**src/rtl/lcd_pkg.sv**
```systemverilog
// Shared types and bit positions for the character-LCD controller.
// Imported by the command FIFO and the controller top.
package lcd_pkg;

  typedef enum logic [2:0] {
    IDLE,
    SETUP,
    PULSE,
    HOLD,
    EXEC
  } lcd_state_e;

  typedef struct packed {
    logic       rs;
    logic [7:0] data;
  } lcd_cmd_t;

  localparam int LCD_ON_BIT   = 31;
  localparam int LCD_BLON_BIT = 30;
  localparam int LCD_CTRL_BIT = 9;
  localparam int LCD_RS_BIT   = 8;

  localparam int STAT_BUSY_BIT = 0;
  localparam int STAT_FULL_BIT = 1;
  localparam int STAT_OVF_BIT  = 2;

  // Clear (0x01) and home (0x02/0x03) need the long execution wait.
  function automatic logic is_long(input lcd_cmd_t c);
    return !c.rs && (c.data[7:2] == 6'd0) && (c.data != 8'd0);
  endfunction

endpackage

```
**src/rtl/lcd_cmd_fifo.sv**
```systemverilog
// Small synchronous FIFO of queued LCD commands.
// A push into a full FIFO is only taken when a pop frees a slot.
module lcd_cmd_fifo
  import lcd_pkg::*;
#(
  parameter int DEPTH = 4
) (
  input  logic     clk,
  input  logic     rst_n,
  input  logic     push,
  input  logic     pop,
  input  lcd_cmd_t din,
  output lcd_cmd_t dout,
  output logic     full,
  output logic     empty
);

  localparam int AW = $clog2(DEPTH);
  localparam int CW = AW + 1;

  lcd_cmd_t        mem [DEPTH];
  logic [AW-1:0]   wr_ptr;
  logic [AW-1:0]   rd_ptr;
  logic [CW-1:0]   count;
  logic            do_push;
  logic            do_pop;

  assign empty   = (count == '0);
  assign full    = (count == CW'(DEPTH));
  assign do_pop  = pop & ~empty;
  assign do_push = push & (~full | do_pop);
  assign dout    = mem[rd_ptr];

  // Storage array, written on accepted pushes.
  always_ff @(posedge clk) begin
    if (do_push) mem[wr_ptr] <= din;
  end

  // Pointers wrap modulo DEPTH; count tracks occupancy.
  always_ff @(posedge clk or negedge rst_n) begin
    if (!rst_n) begin
      wr_ptr <= '0;
      rd_ptr <= '0;
      count  <= '0;
    end else begin
      if (do_push) wr_ptr <= wr_ptr + 1'b1;
      if (do_pop)  rd_ptr <= rd_ptr + 1'b1;
      unique case (1'b1)
        do_push & ~do_pop: count <= count + 1'b1;
        do_pop & ~do_push: count <= count - 1'b1;
        default:           count <= count;
      endcase
    end
  end

endmodule

```
**src/rtl/lcd_ctrl.sv**
```systemverilog
// Memory-mapped HD44780-style LCD controller: queues CPU stores
// and sequences setup, enable pulse, hold and execution waits.
module lcd_ctrl
  import lcd_pkg::*;
#(
  parameter int DEPTH   = 4,
  parameter int T_SETUP = 2,
  parameter int T_EN    = 12,
  parameter int T_HOLD  = 1,
  parameter int T_EXEC  = 2000,
  parameter int T_LONG  = 80000
) (
  input  logic        i_clk,
  input  logic        i_rstn,
  input  logic        i_wr_en,
  input  logic [31:0] i_wdata,
  output logic [31:0] o_status,
  output logic        o_lcd_on,
  output logic        o_lcd_blon,
  output logic        o_lcd_rs,
  output logic        o_lcd_rw,
  output logic        o_lcd_en,
  output logic [7:0]  o_lcd_data
);

  localparam int T_MAX = (T_LONG > T_EXEC) ? T_LONG : T_EXEC;
  localparam int CW    = $clog2(T_MAX + 1);

  localparam logic [CW-1:0] C_SETUP = CW'(T_SETUP - 1);
  localparam logic [CW-1:0] C_EN    = CW'(T_EN - 1);
  localparam logic [CW-1:0] C_HOLD  = CW'(T_HOLD - 1);
  localparam logic [CW-1:0] C_EXEC  = CW'(T_EXEC - 1);
  localparam logic [CW-1:0] C_LONG  = CW'(T_LONG - 1);

  lcd_state_e    state;
  logic [CW-1:0] cnt;
  lcd_cmd_t      cmd;
  lcd_cmd_t      head;
  lcd_cmd_t      wr_cmd;
  logic          en_q;
  logic          on_q;
  logic          blon_q;
  logic          ovf_q;
  logic          is_ctrl;
  logic          push;
  logic          pop;
  logic          fifo_full;
  logic          fifo_empty;
  logic          unused_wdata;

  assign is_ctrl      = i_wdata[LCD_CTRL_BIT];
  assign push         = i_wr_en & ~is_ctrl;
  assign pop          = (state == IDLE) & ~fifo_empty;
  assign wr_cmd       = {i_wdata[LCD_RS_BIT], i_wdata[7:0]};
  assign unused_wdata = ^i_wdata[29:10];

  lcd_cmd_fifo #(
    .DEPTH (DEPTH)
  ) u_fifo (
    .clk   (i_clk),
    .rst_n (i_rstn),
    .push  (push),
    .pop   (pop),
    .din   (wr_cmd),
    .dout  (head),
    .full  (fifo_full),
    .empty (fifo_empty)
  );

  // Power/backlight latch on every store; sticky overflow flag.
  always_ff @(posedge i_clk or negedge i_rstn) begin
    if (!i_rstn) begin
      on_q   <= 1'b0;
      blon_q <= 1'b0;
      ovf_q  <= 1'b0;
    end else if (i_wr_en) begin
      on_q   <= i_wdata[LCD_ON_BIT];
      blon_q <= i_wdata[LCD_BLON_BIT];
      if (is_ctrl)
        ovf_q <= 1'b0;
      else if (fifo_full & ~pop)
        ovf_q <= 1'b1;
    end
  end

  // Bus sequencer: setup, enable pulse, hold, then execution wait.
  always_ff @(posedge i_clk or negedge i_rstn) begin
    if (!i_rstn) begin
      state <= IDLE;
      cnt   <= '0;
      cmd   <= '0;
      en_q  <= 1'b0;
    end else begin
      unique case (state)
        IDLE: begin
          if (pop) begin
            cmd   <= head;
            cnt   <= C_SETUP;
            state <= SETUP;
          end
        end
        SETUP: begin
          if (cnt == '0) begin
            en_q  <= 1'b1;
            cnt   <= C_EN;
            state <= PULSE;
          end else begin
            cnt <= cnt - 1'b1;
          end
        end
        PULSE: begin
          if (cnt == '0) begin
            en_q  <= 1'b0;
            cnt   <= C_HOLD;
            state <= HOLD;
          end else begin
            cnt <= cnt - 1'b1;
          end
        end
        HOLD: begin
          if (cnt == '0) begin
            cnt   <= is_long(cmd) ? C_LONG : C_EXEC;
            state <= EXEC;
          end else begin
            cnt <= cnt - 1'b1;
          end
        end
        EXEC: begin
          if (cnt == '0)
            state <= IDLE;
          else
            cnt <= cnt - 1'b1;
        end
        default: begin
          en_q  <= 1'b0;
          state <= IDLE;
        end
      endcase
    end
  end

  // Status word for the load-store read mux.
  always_comb begin
    o_status                = '0;
    o_status[STAT_BUSY_BIT] = (state != IDLE) | ~fifo_empty;
    o_status[STAT_FULL_BIT] = fifo_full;
    o_status[STAT_OVF_BIT]  = ovf_q;
  end

  assign o_lcd_on   = on_q;
  assign o_lcd_blon = blon_q;
  assign o_lcd_rs   = cmd.rs;
  assign o_lcd_data = cmd.data;
  assign o_lcd_en   = en_q;
  assign o_lcd_rw   = 1'b0;

endmodule

```
**config.mk**
```make
export PLATFORM = asap7
export DESIGN_NAME = lcd_ctrl
export DESIGN_NICKNAME = d
export VERILOG_FILES = /design/src/rtl/lcd_pkg.sv /design/src/rtl/lcd_cmd_fifo.sv /design/src/rtl/lcd_ctrl.sv
export SDC_FILE = /design/constraint.sdc
export NUM_CORES = 1
export LEC_CHECK = 0
export ABC_AREA = 1
export BUFFER_PORTS_ARGS = -buffer_cell BUFx2_ASAP7_75t_R
export CAP_MARGIN = 25
export CELL_PAD_IN_SITES_DETAIL_PLACEMENT = 0
export CELL_PAD_IN_SITES_GLOBAL_PLACEMENT = 2
export CORE_MARGIN = 1.5
export CORE_UTILIZATION = 41
export CORNER = WC
export CTS_BUF_LIST = BUFx2_ASAP7_75t_R BUFx4_ASAP7_75t_R BUFx8_ASAP7_75t_R
export DETAILED_ROUTE_END_ITERATION = 10
export PLACE_DENSITY = 0.85
export SYNTH_ARGS = -nofsm -noshare
export SYNTH_HDL_FRONTEND = slang
export SYNTH_SLANG_ARGS = --single-unit
```
**constraint.sdc**
```tcl
# times in ps, capacitances in fF
create_clock -name i_clk -period 760 [get_ports i_clk]
set_input_delay 0 -clock i_clk [delete_from_list [all_inputs] [get_ports i_clk]]
set_output_delay 0 -clock i_clk [all_outputs]
set_load 3 [all_outputs]
```
**asap7_excerpts/config.mk**
```make
# Some lines of asap7/config.mk
# The design's config.mk overrides what is set with ?=.
export DONT_USE_CELLS          = *x1p*_ASAP7* *xp*_ASAP7*
export DONT_USE_CELLS          += SDF* ICG*
export IO_PLACER_H             ?= M4
export IO_PLACER_V             ?= M5
export PLACE_DENSITY ?= 0.60
export MIN_ROUTING_LAYER       ?= M2
export MIN_CLK_ROUTING_LAYER   ?= M4
export MAX_ROUTING_LAYER       ?= M7
```
**asap7_excerpts/tech.lef**
```lef
# Some lines of asap7/lef/asap7_tech_1x_201209.lef
LAYER M1
  TYPE ROUTING ;
  DIRECTION VERTICAL ;
  PITCH 0.036 ;
  WIDTH 0.018 ;
END M1
LAYER M2
  TYPE ROUTING ;
  DIRECTION HORIZONTAL ;
  WIDTH 0.018 ;
  PITCH 0.045 0.036 ;
END M2
LAYER M3
  TYPE ROUTING ;
  DIRECTION VERTICAL ;
  PITCH 0.036 ;
  WIDTH 0.018 ;
END M3
LAYER M4
  TYPE ROUTING ;
  DIRECTION HORIZONTAL ;
  PITCH 0.048 ;
  WIDTH 0.024 ;
END M4
LAYER M5
  TYPE ROUTING ;
  DIRECTION VERTICAL ;
  PITCH 0.048 ;
  WIDTH 0.024 ;
END M5
LAYER M6
  TYPE ROUTING ;
  DIRECTION HORIZONTAL ;
  PITCH 0.064 ;
  WIDTH 0.032 ;
END M6
LAYER M7
  TYPE ROUTING ;
  DIRECTION VERTICAL ;
  PITCH 0.064 ;
  WIDTH 0.032 ;
  TYPE ROUTING ;
  DIRECTION VERTICAL ;
END M7
# Some lines of asap7/lef/asap7sc7p5t_28_R_1x_220121a.lef
SITE asap7sc7p5t
  CLASS CORE ;
  SIZE 0.054 BY 0.270 ;
END asap7sc7p5t
```
**asap7_excerpts/setRC.tcl**
```tcl
# Some lines of asap7/setRC.tcl
# Resistance in kohm and capacitance in fF, per um of wire. Final timing uses extracted values instead.
set_layer_rc -layer M2 -resistance 4.62311E-02 -capacitance 1.84542E-01
set_layer_rc -layer M3 -resistance 3.63251E-02 -capacitance 1.53955E-01
set_layer_rc -layer M4 -resistance 2.03083E-02 -capacitance 1.89434E-01
set_layer_rc -layer M5 -resistance 1.93005E-02 -capacitance 1.71593E-01
set_layer_rc -layer M6 -resistance 1.18619E-02 -capacitance 1.76146E-01
set_layer_rc -layer M7 -resistance 1.25311E-02 -capacitance 1.47030E-01
set_wire_rc -signal -resistance 3.23151E-02 -capacitance 1.73323E-01
set_wire_rc -clock -resistance 5.13971E-02 -capacitance 1.44549E-01
```
**asap7_excerpts/cells.lib**
```liberty
/* Excerpt of the cell library that the flow read, with its values unchanged. Cells: for some kinds
   of gate, the type with the most total area after synthesis of the first run. It also covers part
   of the worst setup path after synthesis of the first run. Delay tables are given for some arcs of
   that path, cut to the rows and columns near its slews and loads. Of an arc's conditions, only
   those that set its delay on the path are kept. Units and nominal conditions, the same in each
   file, are given once. Other cells, attributes and tables are omitted. */
/* asap7/lib/NLDM/asap7sc7p5t_AO_RVT_SS_nldm_211120.lib.gz */
library (asap7sc7p5t_AO_RVT_SS_nldm_211120) {
  delay_model : table_lookup;
  capacitive_load_unit (1,ff);
  leakage_power_unit : "1pW";
  time_unit : "1ps";
  voltage_unit : "1V";
  input_threshold_pct_fall : 50;
  input_threshold_pct_rise : 50;
  nom_temperature : 100;
  nom_voltage : 0.63;
  output_threshold_pct_fall : 50;
  output_threshold_pct_rise : 50;
  slew_lower_threshold_pct_fall : 10;
  slew_lower_threshold_pct_rise : 10;
  slew_upper_threshold_pct_fall : 90;
  slew_upper_threshold_pct_rise : 90;
  operating_conditions (PVT_0P63V_100C) {
    process : 1;
    temperature : 100;
    voltage : 0.63;
  }
  lu_table_template (delay_template_7x7_x1) {
    variable_1 : input_net_transition;
    variable_2 : total_output_net_capacitance;
  }
  cell (AO21x1_ASAP7_75t_R) {
    area : 0.08748;
    leakage_power () {
      value : 1595.57;
    }
    pin (Y) {
      direction : output;
      function : "(A1 * A2) + (B)";
    }
    pin (A1) {
      direction : input;
      capacitance : 0.514506;
    }
    pin (A2) {
      direction : input;
      capacitance : 0.528252;
    }
    pin (B) {
      direction : input;
      capacitance : 0.529141;
    }
  }
  cell (AOI21x1_ASAP7_75t_R) {
    area : 0.11664;
    pin (Y) {
      direction : output;
      function : "(!A1 * !B) + (!A2 * !B)";
      timing () {
        related_pin : "B";
        timing_sense : negative_unate;
        timing_type : combinational;
        when : "(A1 * !A2)";
        cell_rise (delay_template_7x7_x1) {
          index_1 ("20, 40, 80");
          index_2 ("0.36, 0.72");
          values ( \
            "17.0664, 19.4792", \
            "21.4104, 24.5949", \
            "26.7855, 31.1011" \
          );
        }
      }
    }
    pin (A1) {
      direction : input;
      capacitance : 1.02945;
    }
    pin (A2) {
      direction : input;
      capacitance : 0.885352;
    }
    pin (B) {
      direction : input;
      capacitance : 1.06635;
    }
  }
}
/* asap7/lib/NLDM/asap7sc7p5t_OA_RVT_SS_nldm_211120.lib.gz */
library (asap7sc7p5t_OA_RVT_SS_nldm_211120) {
  cell (OA21x2_ASAP7_75t_R) {
    area : 0.10206;
    leakage_power () {
      value : 2495.68;
    }
    pin (Y) {
      direction : output;
      function : "(A1 * B) + (A2 * B)";
    }
    pin (A1) {
      direction : input;
      capacitance : 0.513005;
    }
    pin (A2) {
      direction : input;
      capacitance : 0.542924;
    }
    pin (B) {
      direction : input;
      capacitance : 0.531608;
    }
  }
}
/* asap7/lib/NLDM/asap7sc7p5t_SEQ_RVT_SS_nldm_220123.lib */
library (asap7sc7p5t_SEQ_RVT_SS_nldm_220123) {
  lu_table_template (delay_template_7x7) {
    variable_1 : input_net_transition;
    variable_2 : total_output_net_capacitance;
  }
  cell (DFFASRHQNx1_ASAP7_75t_R) {
    area : 0.37908;
    leakage_power () {
      value : 4004.39;
    }
    pin (QN) {
      direction : output;
      function : "IQN";
      timing () {
        related_pin : "CLK";
        timing_sense : non_unate;
        timing_type : rising_edge;
        cell_fall (delay_template_7x7) {
          index_1 ("5, 10, 20");
          index_2 ("1.44, 2.88, 5.76, 11.52");
          values ( \
            "89.6984, 103.894, 124.444, 157.11", \
            "91.5516, 105.75, 126.286, 158.988", \
            "95.2297, 109.433, 129.978, 162.66" \
          );
        }
      }
    }
    pin (CLK) {
      direction : input;
      capacitance : 0.433982;
    }
    pin (D) {
      direction : input;
      capacitance : 0.527811;
    }
    pin (RESETN) {
      direction : input;
      capacitance : 0.704025;
    }
    pin (SETN) {
      direction : input;
      capacitance : 1.02641;
    }
    ff (IQN,IQNN) {
      clear : "!SETN";
      clocked_on : "CLK";
      next_state : "!D";
      preset : "!RESETN";
    }
  }
}
/* asap7/lib/NLDM/asap7sc7p5t_SIMPLE_RVT_SS_nldm_211120.lib.gz */
library (asap7sc7p5t_SIMPLE_RVT_SS_nldm_211120) {
  lu_table_template (delay_template_7x7_x1) {
    variable_1 : input_net_transition;
    variable_2 : total_output_net_capacitance;
  }
  cell (NAND2x1_ASAP7_75t_R) {
    area : 0.08748;
    leakage_power () {
      value : 1019.9;
    }
    pin (Y) {
      direction : output;
      function : "(!A) + (!B)";
      timing () {
        related_pin : "A";
        timing_sense : negative_unate;
        timing_type : combinational;
        cell_rise (delay_template_7x7_x1) {
          index_1 ("20, 40, 80");
          index_2 ("1.44, 2.88");
          values ( \
            "25.1208, 34.5319", \
            "32.5429, 42.1174", \
            "44.0199, 56.3233" \
          );
        }
      }
    }
    pin (A) {
      direction : input;
      capacitance : 0.924899;
    }
    pin (B) {
      direction : input;
      capacitance : 0.924444;
    }
  }
  cell (NAND2x2_ASAP7_75t_R) {
    area : 0.1458;
    pin (Y) {
      direction : output;
      function : "(!A) + (!B)";
      timing () {
        related_pin : "B";
        timing_sense : negative_unate;
        timing_type : combinational;
        cell_fall (delay_template_7x7_x1) {
          index_1 ("40, 80, 160");
          index_2 ("5.76, 11.52, 23.04");
          values ( \
            "30.7435, 43.6297, 68.6859", \
            "40.5806, 56.8389, 82.6323", \
            "53.3869, 76.0284, 109.18" \
          );
        }
      }
    }
    pin (A) {
      direction : input;
      capacitance : 1.79122;
    }
    pin (B) {
      direction : input;
      capacitance : 1.91095;
    }
  }
  cell (NOR2x1_ASAP7_75t_R) {
    area : 0.08748;
    leakage_power () {
      value : 1352.53;
    }
    pin (Y) {
      direction : output;
      function : "(!A * !B)";
      timing () {
        related_pin : "B";
        timing_sense : negative_unate;
        timing_type : combinational;
        cell_fall (delay_template_7x7_x1) {
          index_1 ("20, 40, 80, 160");
          index_2 ("0.72, 1.44");
          values ( \
            "15.4593, 19.281", \
            "20.5977, 25.8017", \
            "27.8939, 35.2207", \
            "38.4387, 48.4326" \
          );
        }
      }
    }
    pin (A) {
      direction : input;
      capacitance : 0.940205;
    }
    pin (B) {
      direction : input;
      capacitance : 0.955654;
    }
  }
  cell (NOR2x2_ASAP7_75t_R) {
    area : 0.1458;
    pin (Y) {
      direction : output;
      function : "(!A * !B)";
      timing () {
        related_pin : "B";
        timing_sense : negative_unate;
        timing_type : combinational;
        cell_fall (delay_template_7x7_x1) {
          index_1 ("20, 40, 80, 160");
          index_2 ("1.44, 2.88, 5.76");
          values ( \
            "15.6109, 19.4243, 26.5561", \
            "20.764, 25.9905, 34.0992", \
            "28.0662, 35.3628, 46.5631", \
            "38.5984, 48.7032, 64.3616" \
          );
        }
      }
    }
    pin (A) {
      direction : input;
      capacitance : 1.81013;
    }
    pin (B) {
      direction : input;
      capacitance : 1.92722;
    }
  }
}
```
Word level (Yosys, flattened, before mapping)
Memories as Yosys holds them, arrays and structs flattened. A register that Yosys moved wholly into a read port is not among the register bits.
Cells that the tools add are included.
{ "classes": {"bitwise": 16, "muxes": 21, "addsub": 5, "n_reduce_logical": 19, "n_eq_ne": 11} }
{ "ops": {"columns": ["op", "n"], "rows": [
  ["17-bit two-way mux", 6],
  ["17-bit one-hot mux with 5 select lines", 1],
  ["17-bit logical NOT", 1],
  ["17-bit by 1-bit subtractor with 17-bit output (second input constant)", 1],
  ["3-bit two-way mux", 5],
  ["3-bit one-hot mux with 5 select lines", 1],
  ["2-bit inequality test (second input constant)", 6],
  ["8-bit nonzero test", 1],
  ["1-bit AND", 7],
  ["1-bit inverter", 7],
  ["3-bit by 2-bit equality test with 1-bit output (second input constant)", 2],
  ["3-bit equality test (second input constant)", 2],
  ["3-bit logical NOT", 2],
  ["6-bit logical NOT", 1],
  ["1-bit two-way mux", 6],
  ["3-bit one-hot mux with 2 select lines", 1],
  ["3-bit AND reduction", 2],
  ["5-bit AND reduction", 1],
  ["5-bit nonzero test", 1],
  ["2-bit by 1-bit adder with 2-bit output (second input constant)", 2],
  ["2-bit AND reduction", 2],
  ["2-bit nonzero test", 2],
  ["3-bit by 1-bit adder with 3-bit output (second input constant)", 1],
  ["3-bit by 1-bit equality test with 1-bit output (second input constant)", 1],
  ["7 further kinds", 10]
]} }
{ "word_totals": {"ramBits": 36, "n_memories": 1, "register_bits": 31} }
{ "memory_table": {"columns": ["memory", "words", "word_bits", "rd", "rd_ports_with_merged_regs", "write_ports", "line", "rtl"], "rows": [
  ["u_fifo.mem", 4, 9, 1, 1, 1, "lcd_cmd_fifo.sv:21", "lcd_cmd_t mem [DEPTH];"]
]} }

Longest topological paths before layout
Gate-level depths: netlist of the first run.
{ "logic_depth": {"depth_word": 9, "ltp_mapped": 10, "depth_no_buf": 9} }

Modules after synthesis
Synthesis of the first run repeated with hierarchy kept, for this count alone.
{ "hier_totals": {"cells_unflattened": 482, "hier_area_um2": 63.846} }
{ "modules_own_cells": {"columns": ["module", "instances", "cells_each", "area_each_um2", "seq_area_each_um2"], "rows": [
  ["lcd_ctrl", 1, 271, 34.292, 12.510],
  ["lcd_cmd_fifo", 1, 211, 29.554, 13.151]
]} }

Least setup slack after synthesis of the first run
Ideal clock, no wire load.
{ "synth_path": {"kind": "register to register", "startpoint": "register cnt[13]", "endpoint": "register cnt[15]", "setup_ps": 36.9, "t_arrival_ps": 410.5, "synth_period_minus_slack_ps": 447.4, "slack_ps": 312.6, "t_required_ps": 723.1, "stages_incl_launch_ff": 10, "path_buffers": 0, "path_cell_list": "DFFASRHQNx1 -> NAND2x1 -> NOR2x1 -> NAND2x1 -> NOR2x2 -> NAND2x2 -> NAND2x2 -> NAND2x2 -> NOR2x1 -> AOI21x1"} }
{ "synth_via": {"elab_chain_len": 3, "elab_cells_between_ends": 9} }
{ "synth_lines": {"columns": ["element", "line", "rtl"], "rows": [
  ["start: declaration", "lcd_ctrl.sv:36", "logic [CW-1:0] cnt;"],
  ["start signal: assignment", "lcd_ctrl.sv:108", "cnt <= cnt - 1'b1;"],
  ["start signal: assignment", "lcd_ctrl.sv:117", "cnt <= cnt - 1'b1;"],
  ["start signal: assignment", "lcd_ctrl.sv:122", "cnt <= is_long(cmd) ? C_LONG : C_EXEC;"],
  ["17-bit by 1-bit subtractor with 17-bit output / 17-bit logical NOT (equally long branches)", null, null],
  ["17-bit two-way mux (tied with other cells)", "lcd_ctrl.sv:129", "if (cnt == '0)"],
  ["17-bit one-hot mux with 5 select lines / 3-bit AND reduction (equally long branches)", null, null]
]} }
Parallel ways exist; a longest one is shown, timed or not. The select of a mux whose other input is x is not followed.
A chain may end at the register's enable or synchronous reset.

Final worst setup path of the first run
{ "layout_path": {"startpoint": "register cnt[0]", "endpoint": "register cnt[4]"} }
Same word-level chain as after synthesis.

Cells and area after synthesis of the first run, for the excerpt's cell types
{ "synth_cell_usage": {"columns": ["cell", "n", "total_area_um2"], "rows": [
  ["DFFASRHQNx1", 40, 15.163],
  ["NOR2x1", 68, 5.949],
  ["AO21x1", 46, 4.024],
  ["NAND2x1", 39, 3.412],
  ["OA21x2", 26, 2.654],
  ["AOI21x1", 20, 2.333],
  ["NAND2x2", 12, 1.750],
  ["NOR2x2", 5, 0.729],
  ["types not in the excerpt (25)", 218, 26.638],
  ["total", 474, 62.650]
]} }

Worst setup path after synthesis of the first run, arc by arc
Ideal clock, no wire load.
{ "synth_path_start": {"kind": "register to register", "launch_clock_arrival_ps": 0.0} }
{ "synth_path_arcs": {"columns": ["cell", "pins", "edge_in_out", "in_slew_ps", "load_cap_fF", "cell_delay_ps", "t_out_ps"], "rows": [
  ["DFFASRHQNx1", "CLK -> QN", "rise -> fall", 0.0, 3.49, 106.4, 106.4],
  ["NAND2x1", "A -> Y", "fall -> rise", 65.8, 1.83, 43.0, 149.4],
  ["NOR2x1", "A -> Y", "rise -> fall", 48.8, 2.40, 36.1, 185.5],
  ["NAND2x1", "A -> Y", "fall -> rise", 38.5, 1.93, 35.2, 220.7],
  ["NOR2x2", "B -> Y", "rise -> fall", 42.4, 2.79, 26.2, 247.0],
  ["NAND2x2", "B -> Y", "fall -> rise", 26.8, 5.61, 34.1, 281.1],
  ["NAND2x2", "B -> Y", "rise -> fall", 51.0, 6.42, 35.0, 316.1],
  ["NAND2x2", "B -> Y", "fall -> rise", 42.4, 7.51, 46.0, 362.1],
  ["NOR2x1", "B -> Y", "rise -> fall", 65.8, 1.06, 28.4, 390.5],
  ["AOI21x1", "B -> Y", "fall -> rise", 27.7, 0.53, 20.0, 410.5]
]} }
{ "synth_capture": {"t_arrival_ps": 410.5, "t_required_ps": 723.1, "slack_ps": 312.6} }

==> impl_metrics.ini, run 1 <==
[flow_run]
maxCapViolations = 0

[clock_tree]
cts_buffers = 9
clock-sinks = 76
cts.repair.resized = 0
cts.clk_slew.worst_paths_ps = 39
cts_tree = done
root_buffer = BUFx4
clockBufferDepth = 2
htreeDepth = 3
worstSkewPairLatency_ps = 95
hold_buffers = 53
cts_setup_buffers = 0

[status]
status = completed

[synth]
synthSimpleGateAreaFrac = 0.255
synthXorXnorAreaFrac = 0.0384
synth_top_area_share = 0.242
ys_seq_area_frac = 0.410
ys_ff_latch = 76
synth_cell_type_count = 33
syn_area_um2 = 62.7
yosys.area.top_type = DFFASRHQNx1
yosysWarnings = 1
synth_area_leaders = DFFASRHQNx1 (24%), DFFHQNx1 (17%), NOR2x1 (9.5%)
yosys.area_share.adder = 0
synth_comb_area_leader = simple AND/OR/NAND/NOR gates
avgSynthCellArea_um2 = 0.132
syn_inst = 474
synth_compound_area_frac = 0.199

[drt]
drtIter0Drc = 71
routed_wl_um = 1080
dr.pass1.iters = 2
drc = 0
final_antenna_net_count = 0
vias_per_cell = 5.81
wl_per_cell_um = 1.57
dr_total_vias = 3991

[placement]
numPortBuffers = 29
place.gp.congestion = 0.516
dpl-instance-area_um2 = 66.8
place_hpwl_um = 774
placed_cells = 618

[final_layout]
n_antenna_cell = 0
fin_area_um2 = 72.4
final_cells = 687
areaGrowthSynthToFinish_pct = 15.6
final_cell_mix = BUFx2 (84), NOR2x1 (68), INVx1 (49)
final_common_cell = BUFx2
final_nets = 627
drive_above_1_share = 0.303

[sta]
fin_crit_ps = 558
finClkSkew_ps = 7.07
worstMarginPinSlew_ps = 269
fmaxAchievable_mhz = 1790
finalMaxSlewViolations = 0
relSlewSlack = 0.158
setup_tns_ps = 0
period_share = 0.735
hold_violations = 0
rsz0062_at_grt = no
setup_viol = 0

[die]
rows = 45
dieHeight_um = 15.4
initial_core_util = 0.419
dieWidth_um = 15.4
dieArea_um2 = 236
ios = 80
core_um2 = 150

[setup_path]
rr_worst_depth = 8
cp_max_fo = 15
crit_required_ps = 822
cp-end-kind = register
cp.arrival_ps = 620
rrSetupSlack_ps = 202
reg2reg_to = cnt[4]
setup.worst_path.class = reg2reg
r2r-start = cnt[0]
cp-start-kind = register

[power]
leakagePower_uw = 0.811
ir_drop_mv = 1.32
p_total_uw = 313
powerDensity_nw_per_um2 = 4320

[global_routing]
grt_pass1_wl_um = 1780
grt_max_degree = 31
grt_usage = 0.0596
grt-ovfl-total = 0
grt_pass1_vias = 3889

[min_path]
hold_path.class = in2async
## per-layer routing
layer	global-route usage	wire length (um)	part of all wire
M2	0.122	422	0.39
M3	0.126	550	0.51
M4	0.0221	62	0.057
M5	0.0179	43	0.040
M6	0	0	0
M7	0	0	0
## sequential cells by signal (all words and copies together) (netlist names)
name / cells
ovf_q: 1
cnt: 17
o_lcd_rs: 1
o_lcd_on: 1
o_lcd_data: 8
u_fifo.wr_ptr: 2
o_lcd_en: 1
o_lcd_blon: 1
u_fifo.rd_ptr: 2
u_fifo.mem: 36
u_fifo.count: 3
state: 3
## cells in the mapped netlist
master	number
NOR2x2	5
INVx3	2
BUFx6f	4
AND2x2	15
XOR2x2	12
AO221x1	8
AND3x1	10
AOI22x1	1
OR2x2	2
BUFx2	35
OAI21x1	17
NOR3x1	1
INVx2	2
NAND2x2	12
NOR2x1	68
AO21x1	46
BUFx5	1
AND4x1	1
TIELOx1	1
NAND3x1	6
INVx1	49
XNOR2x2	3
AOI21x1	20
TIEHIx1	1
NAND2x1	39
DFFHQNx1	36
OA21x2	26
AND2x4	1
OR3x1	3
OAI22x1	1
OR2x4	1
BUFx3	5
DFFASRHQNx1	40
## cell families (layout without fill, tap and decap cells)
group | after synthesis | in the layout
AO/OA/AOI/OAI | 119 | 119
XOR/XNOR | 15 | 15
buffers and inverters | 98 | 153
flip-flops | 76 | 76
other | 2 | 70
AND/OR/NAND/NOR | 164 | 164
## power by group
part           switching [uW]  total, uW  internal (uW)
registers                21.7        152            130
clock network            33.7       60.2           26.4
logic                    41.7        100           58.1
total                    97.2        313            215
## critical path, stage by stage, from the launching register on
cell         delay (ps)
DFFASRHQNx1         136
NAND2x2              31
NOR2x2               37
NAND2x2              27
NOR2x2               26
AOI21x1              20
OAI21x1             119
AOI21x1              92
AOI21x1              29
## area by class of cell
type | instances | area, um2
inverter | 53 | 2.41
multi-input combinational | 298 | 30.8
sequential | 76 | 25.7
timing repair buffer | 84 | 6.12
clock buffer | 11 | 1.27
tie | 70 | 3.06
tap | 90 | 2.62
clock inverter | 5 | 0.452
fill | 818 | 77.2
## per-stage QoR
stage	hold slack (ps)	setup WS, ps	util
after CTS	6.14	194	0.484
final	7.35	202	0.484
after detailed placement	21.7	200	0.447
after global routing	3.75	165	0.484
after floorplan	-28.2	313	-
after global placement	20.4	209	0.447
## worst max-delay path by stage
stage,end,cells after the start,slack (ps),from
after global routing,cnt[11],8,165,cnt[0]
after global placement,cnt[5],8,209,cnt[0]
final,cnt[4],8,202,cnt[0]
after CTS,cnt[5],8,194,cnt[0]
after detailed placement,cnt[5],8,200,cnt[0]
after floorplan,cnt[15],9,313,cnt[13]
Note: power is estimated with default switching activity, not from simulation.
==> run 2: changes to the inputs <==
- CORE_UTILIZATION: 41 -> 38
- PLACE_DENSITY: 0.85 -> 0.8
- clock period: 760 -> 550 ps (I/O delays scaled with it)
==> run 2 against run 1 <==
  * Register-to-register slack worse by 140 ps
  * Hold slack better by 3.8 ps
  * Critical path type unchanged
  * Sequential power is 39% higher
  * Final area grew 1.2%
  * Highest routed layer unchanged
  * Via count rose by 2.7%
  * Final cell count is 2.3% higher
  * Critical endpoint unchanged
  * Core utilization is 3.3 points lower
==> impl_metrics.ini, run 2 (synthesis gave the netlist of run 1 again) <==
[placement]
place.gp.congestion = 0.532
place_hpwl_um = 814
placed_cells = 634
numPortBuffers = 29

[clock_tree]
clockBufferDepth = 2
clock-sinks = 76
cts_tree = done
worstSkewPairLatency_ps = 94
cts_buffers = 9
cts.repair.resized = 0
htreeDepth = 3
cts.clk_slew.worst_paths_ps = 36
root_buffer = BUFx4
hold_buffers = 53
cts_setup_buffers = 0

[die]
dieWidth_um = 15.8
rows = 47
core_um2 = 162
ios = 80
dieHeight_um = 15.8
dieArea_um2 = 251
initial_core_util = 0.386

[sta]
fin_crit_ps = 487
period_share = 0.885
setup_viol = 0
hold_violations = 0
relSlewSlack = 0.467
finClkSkew_ps = 6.93
fmaxAchievable_mhz = 2060
finalMaxSlewViolations = 0
worstMarginPinSlew_ps = 171
rsz0062_at_grt = no
setup_tns_ps = 0

[global_routing]
grt_usage = 0.0580
grt_max_degree = 25
grt_pass1_wl_um = 1850
grt_pass1_vias = 4038
grt-ovfl-total = 0

[status]
status = completed

[final_layout]
final_nets = 639
areaGrowthSynthToFinish_pct = 16.9
final_cells = 703
fillers = 868
largest_register = u_fifo.mem
final_cell_mix = BUFx2 (95), NOR2x1 (68), INVx1 (49)
drive_above_1_share = 0.317
largest_reg_flops = 36
n_antenna_cell = 0
final_common_cell = BUFx2

[drt]
m4_wirelength_um = 75
vias_per_cell = 5.83
wl_m3_um = 577
drc = 0
dr_total_vias = 4099
wl_per_cell_um = 1.62
routed_wl_um = 1140
wirelength_m2_um = 446
drtIter0Drc = 52
final_antenna_net_count = 0
dr.pass1.iters = 2

[setup_path]
cp-end-kind = register
setup.worst_path.class = reg2reg
cp-start-kind = register
cp.arrival_ps = 547
crit_required_ps = 610
cp_max_fo = 7

[flow_run]
maxCapViolations = 0

[power]
powerDensity_nw_per_um2 = 5790
ir_drop_mv = 1.79
leakagePower_uw = 0.832
p_total_uw = 424

[min_path]
hold_path.class = in2reg
-- run 2: cell types whose count changed in the layout (fill, tap and decap cells not counted), sizes merged --
cell	previous run	this run
BUF	95	108
INV	58	57
-- run 2: path summary, 6_finish.rpt --
path | from | endpoint | slack (ps) | cells past startpoint
worst max-delay path | cnt[1] | cnt[4] | 63 | 9
worst min-delay path | i_wdata[31] | o_lcd_on | 11 | 5
worst max register to register | cnt[1] | cnt[4] | 63 | 9
worst min register to register | cnt[6] | cnt[6] | 96 | 1
max in group asynchronous | i_rstn | u_fifo.count[2] | 466 | 5
min in group asynchronous | i_rstn | u_fifo.rd_ptr[0] | 18 | 5
-- run 2: cell type report --
cell class              count  area (um2)  area share
well taps                  94        2.74      0.0374
clock buffers              12        1.14      0.0155
tie cells                  70        3.06      0.0418
inverters                  53        2.41      0.0328
multi-input cells         298        30.8       0.421
flip-flops and latches     76        25.7       0.350
repair buffers             96        7.12      0.0971
clock inverters             4       0.321     0.00438
-- run 2: critical path: stages, from the launching register on --
cell and delay [ps]:
DFFASRHQNx1 123, NAND2x2 37, NOR2x2 37, NAND2x2 35
NOR2x2 29, NAND2x2 36, NAND2x2 44, NAND2x2 55
OAI21x1 32, AOI21x1 20
-- run 2: where the power goes --
group / switching (uW) / internal [uW] / leakage (uW) / total [uW]
Sequential: 30.2 / 180 / 0.216 / 211
Clock: 44.2 / 29.9 / 0.0226 / 74.1
Combinational: 58.4 / 80.6 / 0.593 / 140
-- run 2: layer usage --
| layer | global-route usage | vias to the layer above | share of wire |
|---|---|---|---|
| M5 | 0.0149 | 0 | 0.033 |
| M1 | - | 1674 | - |
| M7 | 0 | - | 0 |
| M6 | 0 | 0 | 0 |
| M4 | 0.0241 | 53 | 0.066 |
| M3 | 0.122 | 151 | 0.51 |
| M2 | 0.120 | 2221 | 0.39 |
-- run 2: per-stage QoR --
stage / util / setup slack [ps] / hold WS [ps] / instance area [um2]
2_1_floorplan: - / 103 / -28.2 / 65.6
3_3_place_gp: 0.418 / 71.1 / 20.7 / 67.9
3_5_place_dp: 0.418 / 63.3 / 21.7 / 67.9
4_1_cts: 0.451 / 59.2 / 7.28 / 73.2
5_1_grt: 0.451 / 39.8 / 3.81 / 73.2
6_report: 0.451 / 63.4 / 11.1 / 73.2
